--- src/rtl/mantle_set_idx_reg_array_pkg.sv ---
// Shared types for the indexed register array: command opcodes and controller states.
package mantle_set_idx_pkg;

  typedef enum logic [1:0] {
    OP_NOP   = 2'b00,
    OP_SET   = 2'b01,
    OP_COPY  = 2'b10,
    OP_CLEAR = 2'b11
  } op_e;

  typedef enum logic [1:0] {
    S_IDLE  = 2'b00,
    S_COPY  = 2'b01,
    S_CLEAR = 2'b10
  } state_e;

endpackage

--- src/rtl/mantle_set_idx_reg_array_if.sv ---
// Command/completion bus of the indexed register array.
interface mantle_set_idx_reg_array_if #(
  parameter  int N     = 9,
  parameter  int W     = 32,
  localparam int IDX_W = $clog2(N)
) ();

  logic                      cmd_valid;
  logic                      cmd_ready;
  mantle_set_idx_pkg::op_e   cmd_op;
  logic [IDX_W-1:0]          cmd_idx;
  logic [IDX_W-1:0]          cmd_src;
  logic [W-1:0]              cmd_val;
  logic                      done;
  logic                      err;

  modport master (
    output cmd_valid, cmd_op, cmd_idx, cmd_src, cmd_val,
    input  cmd_ready, done, err
  );

  modport slave (
    input  cmd_valid, cmd_op, cmd_idx, cmd_src, cmd_val,
    output cmd_ready, done, err
  );

endinterface

--- src/rtl/mantle_set_idx_reg_array_reg.sv ---
// W-bit storage register with load enable and asynchronous active-low clear.
module mantle_reg_arst_en #(
  parameter int W = 32
) (
  input  logic         clk,
  input  logic         rst_n,
  input  logic         en,
  input  logic [W-1:0] d,
  output logic [W-1:0] q
);

  always_ff @(posedge clk or negedge rst_n) begin
    if (!rst_n)  q <= '0;
    else if (en) q <= d;
  end

endmodule

--- src/rtl/mantle_set_idx_reg_array.sv ---
// N-entry register array with SET / COPY / CLEAR commands sharing one write port.
module mantle_set_idx_reg_array
  import mantle_set_idx_pkg::*;
#(
  parameter  int N     = 9,
  parameter  int W     = 32,
  localparam int IDX_W = $clog2(N)
) (
  input  logic                        CLK,
  input  logic                        ASYNCRESETN,
  mantle_set_idx_reg_array_if.slave   cmd,
  output logic [W-1:0]                O [N]
);

  localparam logic [IDX_W-1:0] LAST = IDX_W'(N - 1);

  state_e           state_q, state_d;
  logic [W-1:0]     hold_q, hold_d;
  logic [IDX_W-1:0] dst_q, dst_d;
  logic [IDX_W-1:0] cnt_q, cnt_d;
  logic             done_q, done_d;
  logic             err_q, err_d;

  logic             accept;
  logic             idx_oor, src_oor;
  logic [W-1:0]     src_val;
  logic             wr_en;
  logic [IDX_W-1:0] wr_idx;
  logic [W-1:0]     wr_data;
  logic [N-1:0]     en;

  assign cmd.cmd_ready = ASYNCRESETN && (state_q == S_IDLE);
  assign accept        = cmd.cmd_valid && cmd.cmd_ready;
  assign idx_oor       = int'(cmd.cmd_idx) >= N;
  assign src_oor       = int'(cmd.cmd_src) >= N;
  assign cmd.done      = done_q;
  assign cmd.err       = err_q;

  // Explicit mux keeps an out-of-range source from ever indexing past the array.
  always_comb begin
    src_val = '0;
    for (int i = 0; i < N; i++)
      if (cmd.cmd_src == IDX_W'(i)) src_val = O[i];
  end

  always_comb begin
    state_d = state_q;
    hold_d  = hold_q;
    dst_d   = dst_q;
    cnt_d   = cnt_q;
    done_d  = 1'b0;
    err_d   = 1'b0;
    wr_en   = 1'b0;
    wr_idx  = cmd.cmd_idx;
    wr_data = cmd.cmd_val;
    unique case (state_q)
      S_IDLE: if (accept) begin
        case (cmd.cmd_op)
          OP_NOP: done_d = 1'b1;
          OP_SET: begin
            if (idx_oor) err_d = 1'b1;
            else begin
              wr_en  = 1'b1;
              done_d = 1'b1;
            end
          end
          OP_COPY: begin
            if (idx_oor || src_oor) err_d = 1'b1;
            else begin
              hold_d  = src_val;
              dst_d   = cmd.cmd_idx;
              state_d = S_COPY;
            end
          end
          OP_CLEAR: begin
            cnt_d   = '0;
            state_d = S_CLEAR;
          end
          default: ;
        endcase
      end
      S_COPY: begin
        wr_en   = 1'b1;
        wr_idx  = dst_q;
        wr_data = hold_q;
        done_d  = 1'b1;
        state_d = S_IDLE;
      end
      S_CLEAR: begin
        wr_en   = 1'b1;
        wr_idx  = cnt_q;
        wr_data = '0;
        // Counter parks on the last entry so a non-power-of-two N never wraps.
        if (cnt_q == LAST) begin
          done_d  = 1'b1;
          state_d = S_IDLE;
        end else begin
          cnt_d = cnt_q + 1'b1;
        end
      end
      default: state_d = S_IDLE;
    endcase
  end

  always_ff @(posedge CLK or negedge ASYNCRESETN) begin
    if (!ASYNCRESETN) begin
      state_q <= S_IDLE;
      hold_q  <= '0;
      dst_q   <= '0;
      cnt_q   <= '0;
      done_q  <= 1'b0;
      err_q   <= 1'b0;
    end else begin
      state_q <= state_d;
      hold_q  <= hold_d;
      dst_q   <= dst_d;
      cnt_q   <= cnt_d;
      done_q  <= done_d;
      err_q   <= err_d;
    end
  end

  for (genvar i = 0; i < N; i++) begin : g_ent
    assign en[i] = wr_en && (wr_idx == IDX_W'(i));
    mantle_reg_arst_en #(.W(W)) u_ent (
      .clk   (CLK),
      .rst_n (ASYNCRESETN),
      .en    (en[i]),
      .d     (wr_data),
      .q     (O[i])
    );
  end

endmodule

--- src/flat_wrapper.sv ---
// flat-port wrapper written by rule: the top's interface ports become plain ports
module mantle_set_idx_reg_array_flat import mantle_set_idx_pkg::*;
#(
  parameter  int N     = 9,
  parameter  int W     = 32,
  localparam int IDX_W = $clog2(N)
)
  (CLK, ASYNCRESETN, O, cmd_cmd_valid, cmd_cmd_op, cmd_cmd_idx, cmd_cmd_src, cmd_cmd_val, cmd_cmd_ready, cmd_done, cmd_err);
  mantle_set_idx_reg_array_if #(.N(N), .W(W)) cmd_i ();
  input  logic CLK;
  input  logic ASYNCRESETN;
  output logic [W-1:0] O[N];
  input wire logic [$bits(cmd_i.cmd_valid)-1:0] cmd_cmd_valid;
  input wire logic [$bits(cmd_i.cmd_op)-1:0] cmd_cmd_op;
  input wire logic [$bits(cmd_i.cmd_idx)-1:0] cmd_cmd_idx;
  input wire logic [$bits(cmd_i.cmd_src)-1:0] cmd_cmd_src;
  input wire logic [$bits(cmd_i.cmd_val)-1:0] cmd_cmd_val;
  output wire logic [$bits(cmd_i.cmd_ready)-1:0] cmd_cmd_ready;
  output wire logic [$bits(cmd_i.done)-1:0] cmd_done;
  output wire logic [$bits(cmd_i.err)-1:0] cmd_err;
  assign cmd_i.cmd_valid = cmd_cmd_valid;
  assign cmd_i.cmd_op = cmd_cmd_op;
  assign cmd_i.cmd_idx = cmd_cmd_idx;
  assign cmd_i.cmd_src = cmd_cmd_src;
  assign cmd_i.cmd_val = cmd_cmd_val;
  assign cmd_cmd_ready = cmd_i.cmd_ready;
  assign cmd_done = cmd_i.done;
  assign cmd_err = cmd_i.err;
  mantle_set_idx_reg_array #(.N(N), .W(W)) u_core (.CLK(CLK), .ASYNCRESETN(ASYNCRESETN), .cmd(cmd_i), .O(O));
endmodule
--- config.mk ---
export PLATFORM = asap7
export DESIGN_NAME = mantle_set_idx_reg_array_flat
export DESIGN_NICKNAME = d
export VERILOG_FILES = /design/src/rtl/mantle_set_idx_reg_array_pkg.sv /design/src/rtl/mantle_set_idx_reg_array_if.sv /design/src/rtl/mantle_set_idx_reg_array_reg.sv /design/src/rtl/mantle_set_idx_reg_array.sv /design/src/flat_wrapper.sv
export SDC_FILE = /design/constraint.sdc
export NUM_CORES = 1
export LEC_CHECK = 0
export BUFFER_PORTS_ARGS = -buffer_cell BUFx2_ASAP7_75t_R
export CAP_MARGIN = 40
export CORE_UTILIZATION = 40
export CORNER = TC
export CTS_CLUSTER_DIAMETER = 15
export DETAILED_ROUTE_END_ITERATION = 8
export SYNTH_ARGS = -nofsm -noshare
export SYNTH_HDL_FRONTEND = slang
export SYNTH_HIERARCHICAL = 1
export SYNTH_MINIMUM_KEEP_SIZE = 0
export SYNTH_SLANG_ARGS = --single-unit
--- constraint.sdc ---
# times in ps, capacitances in fF
create_clock -name CLK -period 810 [get_ports CLK]
set_input_delay 0 -clock CLK [delete_from_list [all_inputs] [get_ports CLK]]
set_output_delay 0 -clock CLK [all_outputs]
set_load 1 [all_outputs]
--- asap7_excerpts/config.mk ---
# From asap7/config.mk (excerpt)
# The design's config.mk overrides what is set with ?=.
export DONT_USE_CELLS          = *x1p*_ASAP7* *xp*_ASAP7*
export DONT_USE_CELLS          += SDF* ICG*
export IO_PLACER_H             ?= M4
export IO_PLACER_V             ?= M5
export MIN_ROUTING_LAYER       ?= M2
export MIN_CLK_ROUTING_LAYER   ?= M4
export MAX_ROUTING_LAYER       ?= M7
--- asap7_excerpts/tech.lef ---
# From asap7/lef/asap7_tech_1x_201209.lef (excerpt)
LAYER M1
  TYPE ROUTING ;
  DIRECTION VERTICAL ;
  PITCH 0.036 ;
  WIDTH 0.018 ;
END M1
LAYER M2
  TYPE ROUTING ;
  DIRECTION HORIZONTAL ;
  WIDTH 0.018 ;
  PITCH 0.045 0.036 ;
END M2
LAYER M3
  TYPE ROUTING ;
  DIRECTION VERTICAL ;
  PITCH 0.036 ;
  WIDTH 0.018 ;
END M3
LAYER M4
  TYPE ROUTING ;
  DIRECTION HORIZONTAL ;
  PITCH 0.048 ;
  WIDTH 0.024 ;
END M4
LAYER M5
  TYPE ROUTING ;
  DIRECTION VERTICAL ;
  PITCH 0.048 ;
  WIDTH 0.024 ;
END M5
LAYER M6
  TYPE ROUTING ;
  DIRECTION HORIZONTAL ;
  PITCH 0.064 ;
  WIDTH 0.032 ;
END M6
LAYER M7
  TYPE ROUTING ;
  DIRECTION VERTICAL ;
  PITCH 0.064 ;
  WIDTH 0.032 ;
  TYPE ROUTING ;
  DIRECTION VERTICAL ;
END M7
# From asap7/lef/asap7sc7p5t_28_R_1x_220121a.lef (excerpt)
SITE asap7sc7p5t
  CLASS CORE ;
  SIZE 0.054 BY 0.270 ;
END asap7sc7p5t
--- asap7_excerpts/setRC.tcl ---
# From asap7/setRC.tcl (excerpt)
# kohm/um and fF/um, for estimates until the routed wires are extracted.
set_layer_rc -layer M2 -resistance 4.62311E-02 -capacitance 1.84542E-01
set_layer_rc -layer M3 -resistance 3.63251E-02 -capacitance 1.53955E-01
set_layer_rc -layer M4 -resistance 2.03083E-02 -capacitance 1.89434E-01
set_layer_rc -layer M5 -resistance 1.93005E-02 -capacitance 1.71593E-01
set_layer_rc -layer M6 -resistance 1.18619E-02 -capacitance 1.76146E-01
set_layer_rc -layer M7 -resistance 1.25311E-02 -capacitance 1.47030E-01
set_wire_rc -signal -resistance 3.23151E-02 -capacitance 1.73323E-01
set_wire_rc -clock -resistance 5.13971E-02 -capacitance 1.44549E-01
--- asap7_excerpts/cells.lib ---
/* An excerpt, not the whole library; the values are those that the flow read. It holds, for a
   selection of cell families, the type with the most instances after synthesis. It also covers part
   of the worst setup path after layout. Some of that path's arcs have their delay table, with only
   the index points near the path's slews and loads. Of an arc's conditions, only those that set its
   delay on the path are kept. All files have the units and conditions of the first. Everything else
   is left out. */
/* asap7/lib/NLDM/asap7sc7p5t_AO_RVT_TT_nldm_211120.lib.gz */
library (asap7sc7p5t_AO_RVT_TT_nldm_211120) {
  delay_model : table_lookup;
  capacitive_load_unit (1,ff);
  leakage_power_unit : "1pW";
  time_unit : "1ps";
  voltage_unit : "1V";
  nom_temperature : 25;
  nom_voltage : 0.7;
  operating_conditions (PVT_0P7V_25C) {
    process : 1;
    temperature : 25;
    voltage : 0.7;
  }
  lu_table_template (delay_template_7x7_x1) {
    variable_1 : input_net_transition;
    variable_2 : total_output_net_capacitance;
  }
  cell (AO21x2_ASAP7_75t_R) {
    area : 0.10206;
    leakage_power () {
      value : 173.034;
    }
    pin (Y) {
      direction : output;
      function : "(A1 * A2) + (B)";
      max_capacitance : 92.16;
      timing () {
        related_pin : "B";
        timing_sense : positive_unate;
        timing_type : combinational;
        when : "(!A1 * A2)";
        cell_fall (delay_template_7x7_x1) {
          index_1 ("20, 40");
          index_2 ("1.44, 2.88");
          values ( \
            "29.1894, 32.6963", \
            "34.1224, 37.5864" \
          );
        }
      }
    }
    pin (A1) {
      direction : input;
      capacitance : 0.556339;
    }
    pin (A2) {
      direction : input;
      capacitance : 0.5718;
    }
    pin (B) {
      direction : input;
      capacitance : 0.572446;
    }
  }
}
/* asap7/lib/NLDM/asap7sc7p5t_INVBUF_RVT_TT_nldm_220122.lib.gz */
library (asap7sc7p5t_INVBUF_RVT_TT_nldm_211120) {
  lu_table_template (delay_template_7x7_x1) {
    variable_1 : input_net_transition;
    variable_2 : total_output_net_capacitance;
  }
  cell (BUFx6f_ASAP7_75t_R) {
    area : 0.1458;
    pin (Y) {
      direction : output;
      function : "A";
      max_capacitance : 184.32;
      timing () {
        related_pin : "A";
        timing_sense : positive_unate;
        timing_type : combinational;
        cell_rise (delay_template_7x7_x1) {
          index_1 ("160, 320");
          index_2 ("23.04, 46.08, 92.16, 184.32");
          values ( \
            "55.9021, 71.342, 102.21, 164.215", \
            "68.4044, 83.7605, 114.497, 176.085" \
          );
        }
      }
    }
    pin (A) {
      direction : input;
      capacitance : 1.20287;
    }
  }
  cell (INVx1_ASAP7_75t_R) {
    area : 0.04374;
    leakage_power () {
      value : 51.1588;
    }
    pin (Y) {
      direction : output;
      function : "!A";
      max_capacitance : 46.08;
      timing () {
        related_pin : "A";
        timing_sense : negative_unate;
        timing_type : combinational;
        cell_rise (delay_template_7x7_x1) {
          index_1 ("80, 160");
          index_2 ("11.52, 23.04");
          values ( \
            "77.9532, 123.03", \
            "106.1, 154.007" \
          );
        }
      }
    }
    pin (A) {
      direction : input;
      capacitance : 0.619928;
    }
  }
}
/* asap7/lib/NLDM/asap7sc7p5t_OA_RVT_TT_nldm_211120.lib.gz */
library (asap7sc7p5t_OA_RVT_TT_nldm_211120) {
  lu_table_template (delay_template_7x7_x1) {
    variable_1 : input_net_transition;
    variable_2 : total_output_net_capacitance;
  }
  cell (OA211x2_ASAP7_75t_R) {
    area : 0.11664;
    pin (Y) {
      direction : output;
      function : "(A1 * B * C) + (A2 * B * C)";
      max_capacitance : 92.16;
      timing () {
        related_pin : "B";
        timing_sense : positive_unate;
        timing_type : combinational;
        when : "(A1 * !A2 * C)";
        cell_rise (delay_template_7x7_x1) {
          index_1 ("5, 10, 20, 40");
          index_2 ("1.44, 2.88");
          values ( \
            "26.8818, 31.0281", \
            "28.1596, 32.3016", \
            "30.5514, 34.6914", \
            "35.2752, 39.3389" \
          );
        }
      }
    }
    pin (A1) {
      direction : input;
      capacitance : 0.488092;
    }
    pin (A2) {
      direction : input;
      capacitance : 0.516908;
    }
    pin (B) {
      direction : input;
      capacitance : 0.393812;
    }
    pin (C) {
      direction : input;
      capacitance : 0.404454;
    }
  }
}
/* asap7/lib/NLDM/asap7sc7p5t_SEQ_RVT_TT_nldm_220123.lib */
library (asap7sc7p5t_SEQ_RVT_TT_nldm_220123) {
  lu_table_template (delay_template_7x7) {
    variable_1 : input_net_transition;
    variable_2 : total_output_net_capacitance;
  }
  cell (DFFASRHQNx1_ASAP7_75t_R) {
    area : 0.37908;
    leakage_power () {
      value : 288.555;
    }
    pin (QN) {
      direction : output;
      function : "IQN";
      max_capacitance : 46.08;
      timing () {
        related_pin : "CLK";
        timing_sense : non_unate;
        timing_type : rising_edge;
        cell_fall (delay_template_7x7) {
          index_1 ("10, 20, 40");
          index_2 ("11.52, 23.04, 46.08");
          values ( \
            "103.994, 142.767, 217.848", \
            "107.359, 146.133, 221.215", \
            "113.046, 151.79, 226.828" \
          );
        }
      }
    }
    pin (CLK) {
      direction : input;
      capacitance : 0.462899;
    }
    pin (D) {
      direction : input;
      capacitance : 0.561679;
    }
    pin (RESETN) {
      direction : input;
      capacitance : 0.73979;
    }
    pin (SETN) {
      direction : input;
      capacitance : 1.07945;
    }
    ff (IQN,IQNN) {
      clear : "!SETN";
      clocked_on : "CLK";
      next_state : "!D";
      preset : "!RESETN";
    }
  }
}
/* asap7/lib/NLDM/asap7sc7p5t_SIMPLE_RVT_TT_nldm_211120.lib.gz */
library (asap7sc7p5t_SIMPLE_RVT_TT_nldm_211120) {
  lu_table_template (delay_template_7x7_x1) {
    variable_1 : input_net_transition;
    variable_2 : total_output_net_capacitance;
  }
  cell (AND2x2_ASAP7_75t_R) {
    area : 0.08748;
    leakage_power () {
      value : 149.786;
    }
    pin (Y) {
      direction : output;
      function : "(A * B)";
      max_capacitance : 92.16;
    }
    pin (A) {
      direction : input;
      capacitance : 0.483326;
    }
    pin (B) {
      direction : input;
      capacitance : 0.526322;
    }
  }
  cell (AND3x1_ASAP7_75t_R) {
    area : 0.08748;
    pin (Y) {
      direction : output;
      function : "(A * B * C)";
      max_capacitance : 46.08;
      timing () {
        related_pin : "C";
        timing_sense : positive_unate;
        timing_type : combinational;
        cell_rise (delay_template_7x7_x1) {
          index_1 ("10, 20");
          index_2 ("11.52, 23.04, 46.08");
          values ( \
            "69.1707, 114.61, 205.326", \
            "70.8849, 116.319, 207.043" \
          );
        }
      }
    }
    pin (A) {
      direction : input;
      capacitance : 0.589755;
    }
    pin (B) {
      direction : input;
      capacitance : 0.553015;
    }
    pin (C) {
      direction : input;
      capacitance : 0.55229;
    }
  }
  cell (NOR2x1_ASAP7_75t_R) {
    area : 0.08748;
    leakage_power () {
      value : 82.0628;
    }
    pin (Y) {
      direction : output;
      function : "(!A * !B)";
      max_capacitance : 46.08;
      timing () {
        related_pin : "B";
        timing_sense : negative_unate;
        timing_type : combinational;
        cell_fall (delay_template_7x7_x1) {
          index_1 ("40, 80, 160");
          index_2 ("0.72, 1.44, 2.88");
          values ( \
            "15.2783, 19.5744, 26.2043", \
            "20.1884, 25.9605, 35.1044", \
            "26.9752, 34.8514, 47.2917" \
          );
        }
      }
    }
    pin (A) {
      direction : input;
      capacitance : 1.00136;
    }
    pin (B) {
      direction : input;
      capacitance : 1.01718;
    }
  }
}
**Cells and area after synthesis, for the excerpt's cell types**

Instances and area:

| library cell | number | total area (um2) |
|---|---|---|
| DFFASRHQNx1 | 332 | 125.855 |
| INVx1 | 314 | 13.734 |
| NOR2x1 | 313 | 27.381 |
| AO21x2 | 252 | 25.719 |
| AND2x2 | 61 | 5.336 |
| AND3x1 | 27 | 2.362 |
| OA211x2 | 4 | 0.467 |
| BUFx6f | 1 | 0.146 |
| types not in the excerpt (30) | 542 | 64.356 |
| all cells | 1,846 | 265.356 |

**Cell delays on the worst setup path of the routed design**

Extracted parasitics: loads include the wires, and delays are computed at the effective capacitance, not at the whole load.

- Path type: register to register
- Clock arrival at the launching flip-flop: 91.2 ps

Arcs:

| library cell | arc | edges | wire delay to the input (ps) | input transition (ps) | fanout | load capacitance (fF) | arc delay (ps) | arrival at the output (ps) |
|---|---|---|---|---|---|---|---|---|
| DFFASRHQNx1 | CLK -> QN | rise -> fall | 0.0 | 16.9 | 16 | 13.56 | 112.6 | 203.8 |
| INVx1 | A -> Y | fall -> rise | 0.8 | 110.5 | 21 | 18.18 | 113.0 | 317.6 |
| AO31x2 | A1 -> Y | rise -> rise | 1.7 | 181.9 | 4 | 2.54 | 50.2 | 369.5 |
| OA211x2 | B -> Y | rise -> rise | 0.2 | 19.2 | 3 | 2.11 | 32.2 | 401.9 |
| AND3x1 | C -> Y | rise -> rise | 0.3 | 17.8 | 19 | 19.19 | 95.7 | 497.9 |
| BUFx6f | A -> Y | rise -> rise | 9.6 | 186.9 | 46 | 46.34 | 56.3 | 563.9 |
| NOR2x1 | B -> Y | rise -> fall | 44.7 | 155.0 | 1 | 0.66 | 25.9 | 634.5 |
| AO21x2 | B -> Y | fall -> fall | 0.1 | 29.4 | 1 | 0.62 | 29.5 | 664.0 |

- Arrival time: 664.1 ps
- Required time: 890.4 ps
- Path slack: 226.4 ps

==> impl_metrics.toml <==
[synthesis]
avgSynthCellArea_um2 = 0.1437
ys_ff_latch = 332
synthesis.area_um2 = 265.4
yosysWarningCount = 42
seq_area_frac_synth = 0.4743
netlist-cell-type-count = 38
syn_inst = 1846

[sta]
rsz0062_at_grt = "false"
hold_viol = 0
slew_viol_final = 0
finalSetupViolCount = 0
period_minus_slack_ps = 583.6
tightestPinTransition_ps = 258.2
setup_tns_ps = 0
post-route-period-util = 0.7205
fmax_mhz = 1713
skew_ps = 11.01
slew_headroom = 0.1932

[power_and_ir_drop]
power_density_mw_per_mm2 = 7979
swShare = 0.3823
peakVddDrop_mv = 2.989
clkPwrFrac = 0.145
p_comb_frac = 0.485
power_frac_seq = 0.370
power.switching_uw = 951.2
leakage_uw = 0.2113
internal-power_uw = 1537

[route]
m3_length_um = 4060
route.detailed.drc = 0
drtIter0Drc = 561
dr_wl_m4_um = 934
viasPerCell = 7.575
wl_per_cell_um = 2.993
routed_wl_um = 8293
ant_nets = 0
firstDrtPassIters = 4
num_vias = 20990
m2_length_um = 3072

[die]
num_rows = 95
die-area_um2 = 770.4
core_area_um2 = 659.3
die_height_um = 27.76
die_w_um = 27.76
io_pins = 336
initial_core_util = 0.4025

[outcome]
outcome = "finished clean"

[worst_setup_path]
critPathKind = "reg2reg"
critPathRequiredTime_ps = 890
start_kind = "flop"
cp.arrival_ps = 664
endpoint_kind = "flop"
path_max_fanout = 46

[layout]
layout.nets = 2567
fin_cells = 2771
regArea_um2 = 125.9
drive_gt1_frac = 0.3506
antennaDiodeCount = 0
areaGrowthSynthToFinish_pct = 17.51
n_fill_cell = 3435
multi_input_area_um2 = 108.4

[cts]
clockBufferDepth = 3
h-tree-depth = 1
numCtsBuffers = 20
cts-root-buf = "BUFx8"
cts_resized = 0
clk_latency_ps = 94
numClockSinks = 332
clk_pin_slew_ps = 17
cts_tree = "done"

[run]
drv_cap = 0

[placed_design]
hpwlAfterDp_um = 5660
port_buffers = 335
dp.cells = 2645
gp_congestion = 0.6019

[hold_path]
hold_path_class = "in2reg"

[global_routing]
grt_start_max_net_pins = 135
grt_remaining_overflow = 0
grt_use_total = 0.1251
grt_pass1_wl_um = 11740
grt_pass1_vias = 18190
[worst max-delay path, stage by stage (launching register included)]
cell	delay [ps]
DFFASRHQNx1	113
INVx1	113
AO31x2	50
OA211x2	32
AND3x1	96
BUFx6f	56
NOR2x1	26
AO21x2	30
[power groups by stage]
stage	clock (µW)	sequential (µW)	combinational, µW
2_1_floorplan	0	908	905
3_3_place_gp	0	928	1180
3_5_place_dp	0	929	1190
4_1_cts	361	920	1200
5_1_grt	375	933	1260
6_report	361	922	1210
[registers in the layout (all words and copies together), names as in the netlist]
signal,count
u_core/g_ent.u_ent/q,288
u_core/hold_q,32
u_core/cnt_q,4
u_core/dst_q,4
u_core/state_q,2
u_core/cmd.done,1
u_core/cmd.err,1
[per-layer routing]
layer / global-route usage / part of all wire / vias up
M1: - / - / 7045
M2: 0.3005 / 0.37 / 12010
M3: 0.2605 / 0.49 / 1695
M4: 0.03018 / 0.11 / 239
M5: 0.01957 / 0.027 / 0
M6: 0 / 0 / 0
M7: 0 / 0 / -
[worst paths after layout]
| check | startpoint | to | slack (ps) | depth (start not counted) |
|---|---|---|---|---|
| min | cmd_cmd_val[4] | u_core/g_ent[4].u_ent/q[4] | 5 | 4 |
| max reg2reg | u_core/state_q[0] | u_core/g_ent[2].u_ent/q[25] | 226 | 7 |
| min in group asynchronous | ASYNCRESETN | u_core/dst_q[2] | 7 | 6 |
| max in group asynchronous | ASYNCRESETN | u_core/g_ent[7].u_ent/q[9] | 474 | 9 |
| min reg2reg | u_core/hold_q[14] | u_core/hold_q[14] | 59 | 1 |
| max | u_core/state_q[0] | u_core/g_ent[2].u_ent/q[25] | 226 | 7 |
[synthesized netlist by cell type]
cell type    number  area [µm²]
OA211x2           4      0.4666
AO222x2          42       7.348
TIEHIx1          10      0.4374
AO22x1           64       8.398
BUFx4f            3      0.3499
BUFx6f            1      0.1458
AND3x1           27       2.362
OAI22x1           1      0.1458
AOI21x1          18       2.100
INVx1           314       13.73
NOR2x2            2      0.2916
AOI211x1          5      0.8748
AOI22x1          20       2.916
AND2x2           61       5.336
NAND3x1           1      0.1604
DFFASRHQNx1     332       125.9
AND4x1            8      0.8165
BUFx3            38       3.324
BUFx12f          36       9.448
NOR3x1            1      0.1604
NOR2x1          313       27.38
OR2x2             4      0.3499
AO221x1           6      0.8748
INVx2             3      0.1750
OAI21x1          27       3.149
NAND2x1          37       3.237
OA21x2           20       2.041
AO32x1           15       1.750
AO21x1          107       9.360
OR4x1             7      0.7144
OR5x1             1      0.1166
OR3x1            10      0.8748
AND4x2            1      0.1166
OA22x2            3      0.4374
OA31x2            3      0.6561
AO31x2            1      0.2333
AO21x2          252       25.72
BUFx2            48       3.499
[layout make-up]
| type | count | area share |
|---|---|---|
| multi-input cells | 1061 | 0.3476 |
| tie cells | 332 | 0.04657 |
| clock inverters | 5 | 0.001309 |
| well taps | 238 | 0.02226 |
| repair buffers | 458 | 0.1110 |
| inverters | 317 | 0.04470 |
| flip-flops and latches | 332 | 0.4036 |
| clock buffers | 28 | 0.02291 |
[per-stage QoR]
stage | utilization | setup slack [ps] | power (µW) | hold WS (ps) | area, µm²
after CTS | 0.4728 | 258.3 | 2485 | 0.09626 | 311.8
after global placement | 0.4506 | 273.2 | 2108 | 13.12 | 297.1
final | 0.4730 | 226.4 | 2488 | 4.700 | 311.8
after detailed placement | 0.4512 | 266.5 | 2117 | 11.58 | 297.5
after floorplan | - | 463.3 | 1813 | -21.16 | 279.4
after global routing | 0.4730 | 215.4 | 2568 | 2.138 | 311.8
[placed cells by master, fill, tap and decap left out, types with 2 or more instances in the layout]
cell	Yosys	layout
OR4x1	7	7
BUFx16f	0	18
BUFx6f	1	4
TIEHIx1	10	332
BUFx2	48	431
INVx2	3	3
OR2x2	4	4
AND2x2	61	61
AND4x1	8	8
OR3x1	10	10
AOI211x1	5	5
AO22x1	64	64
BUFx10	0	2
AO221x1	6	6
INVx3	0	4
BUFx3	38	24
OA21x2	20	20
AO32x1	15	15
AOI22x1	20	20
OAI21x1	27	27
OA22x2	3	3
INVx1	314	313
AO21x2	252	252
DFFASRHQNx1	332	332
AOI21x1	18	18
AO222x2	42	42
OA211x2	4	4
NOR2x2	2	2
OA31x2	3	3
NOR2x1	313	313
NAND2x1	37	37
AND3x1	27	27
BUFx8	0	6
AO21x1	107	107
[logic make-up (layout without fill, tap and decap cells)]
kind of cell | after synthesis | in the layout | share of synthesized area
other cells | 10 | 332 | 0.001648
flops | 332 | 332 | 0.4743
compound gates | 588 | 588 | 0.2505
simple gates | 473 | 473 | 0.1580
buf+inv | 443 | 808 | 0.1156
[timing repair]
action	CTS	global route
hold buffers	92	1
endpoints found under the setup margin	0	0
hold endpoints to repair	408	9
setup buffers	0	0
(Power assumes the default switching activity.)
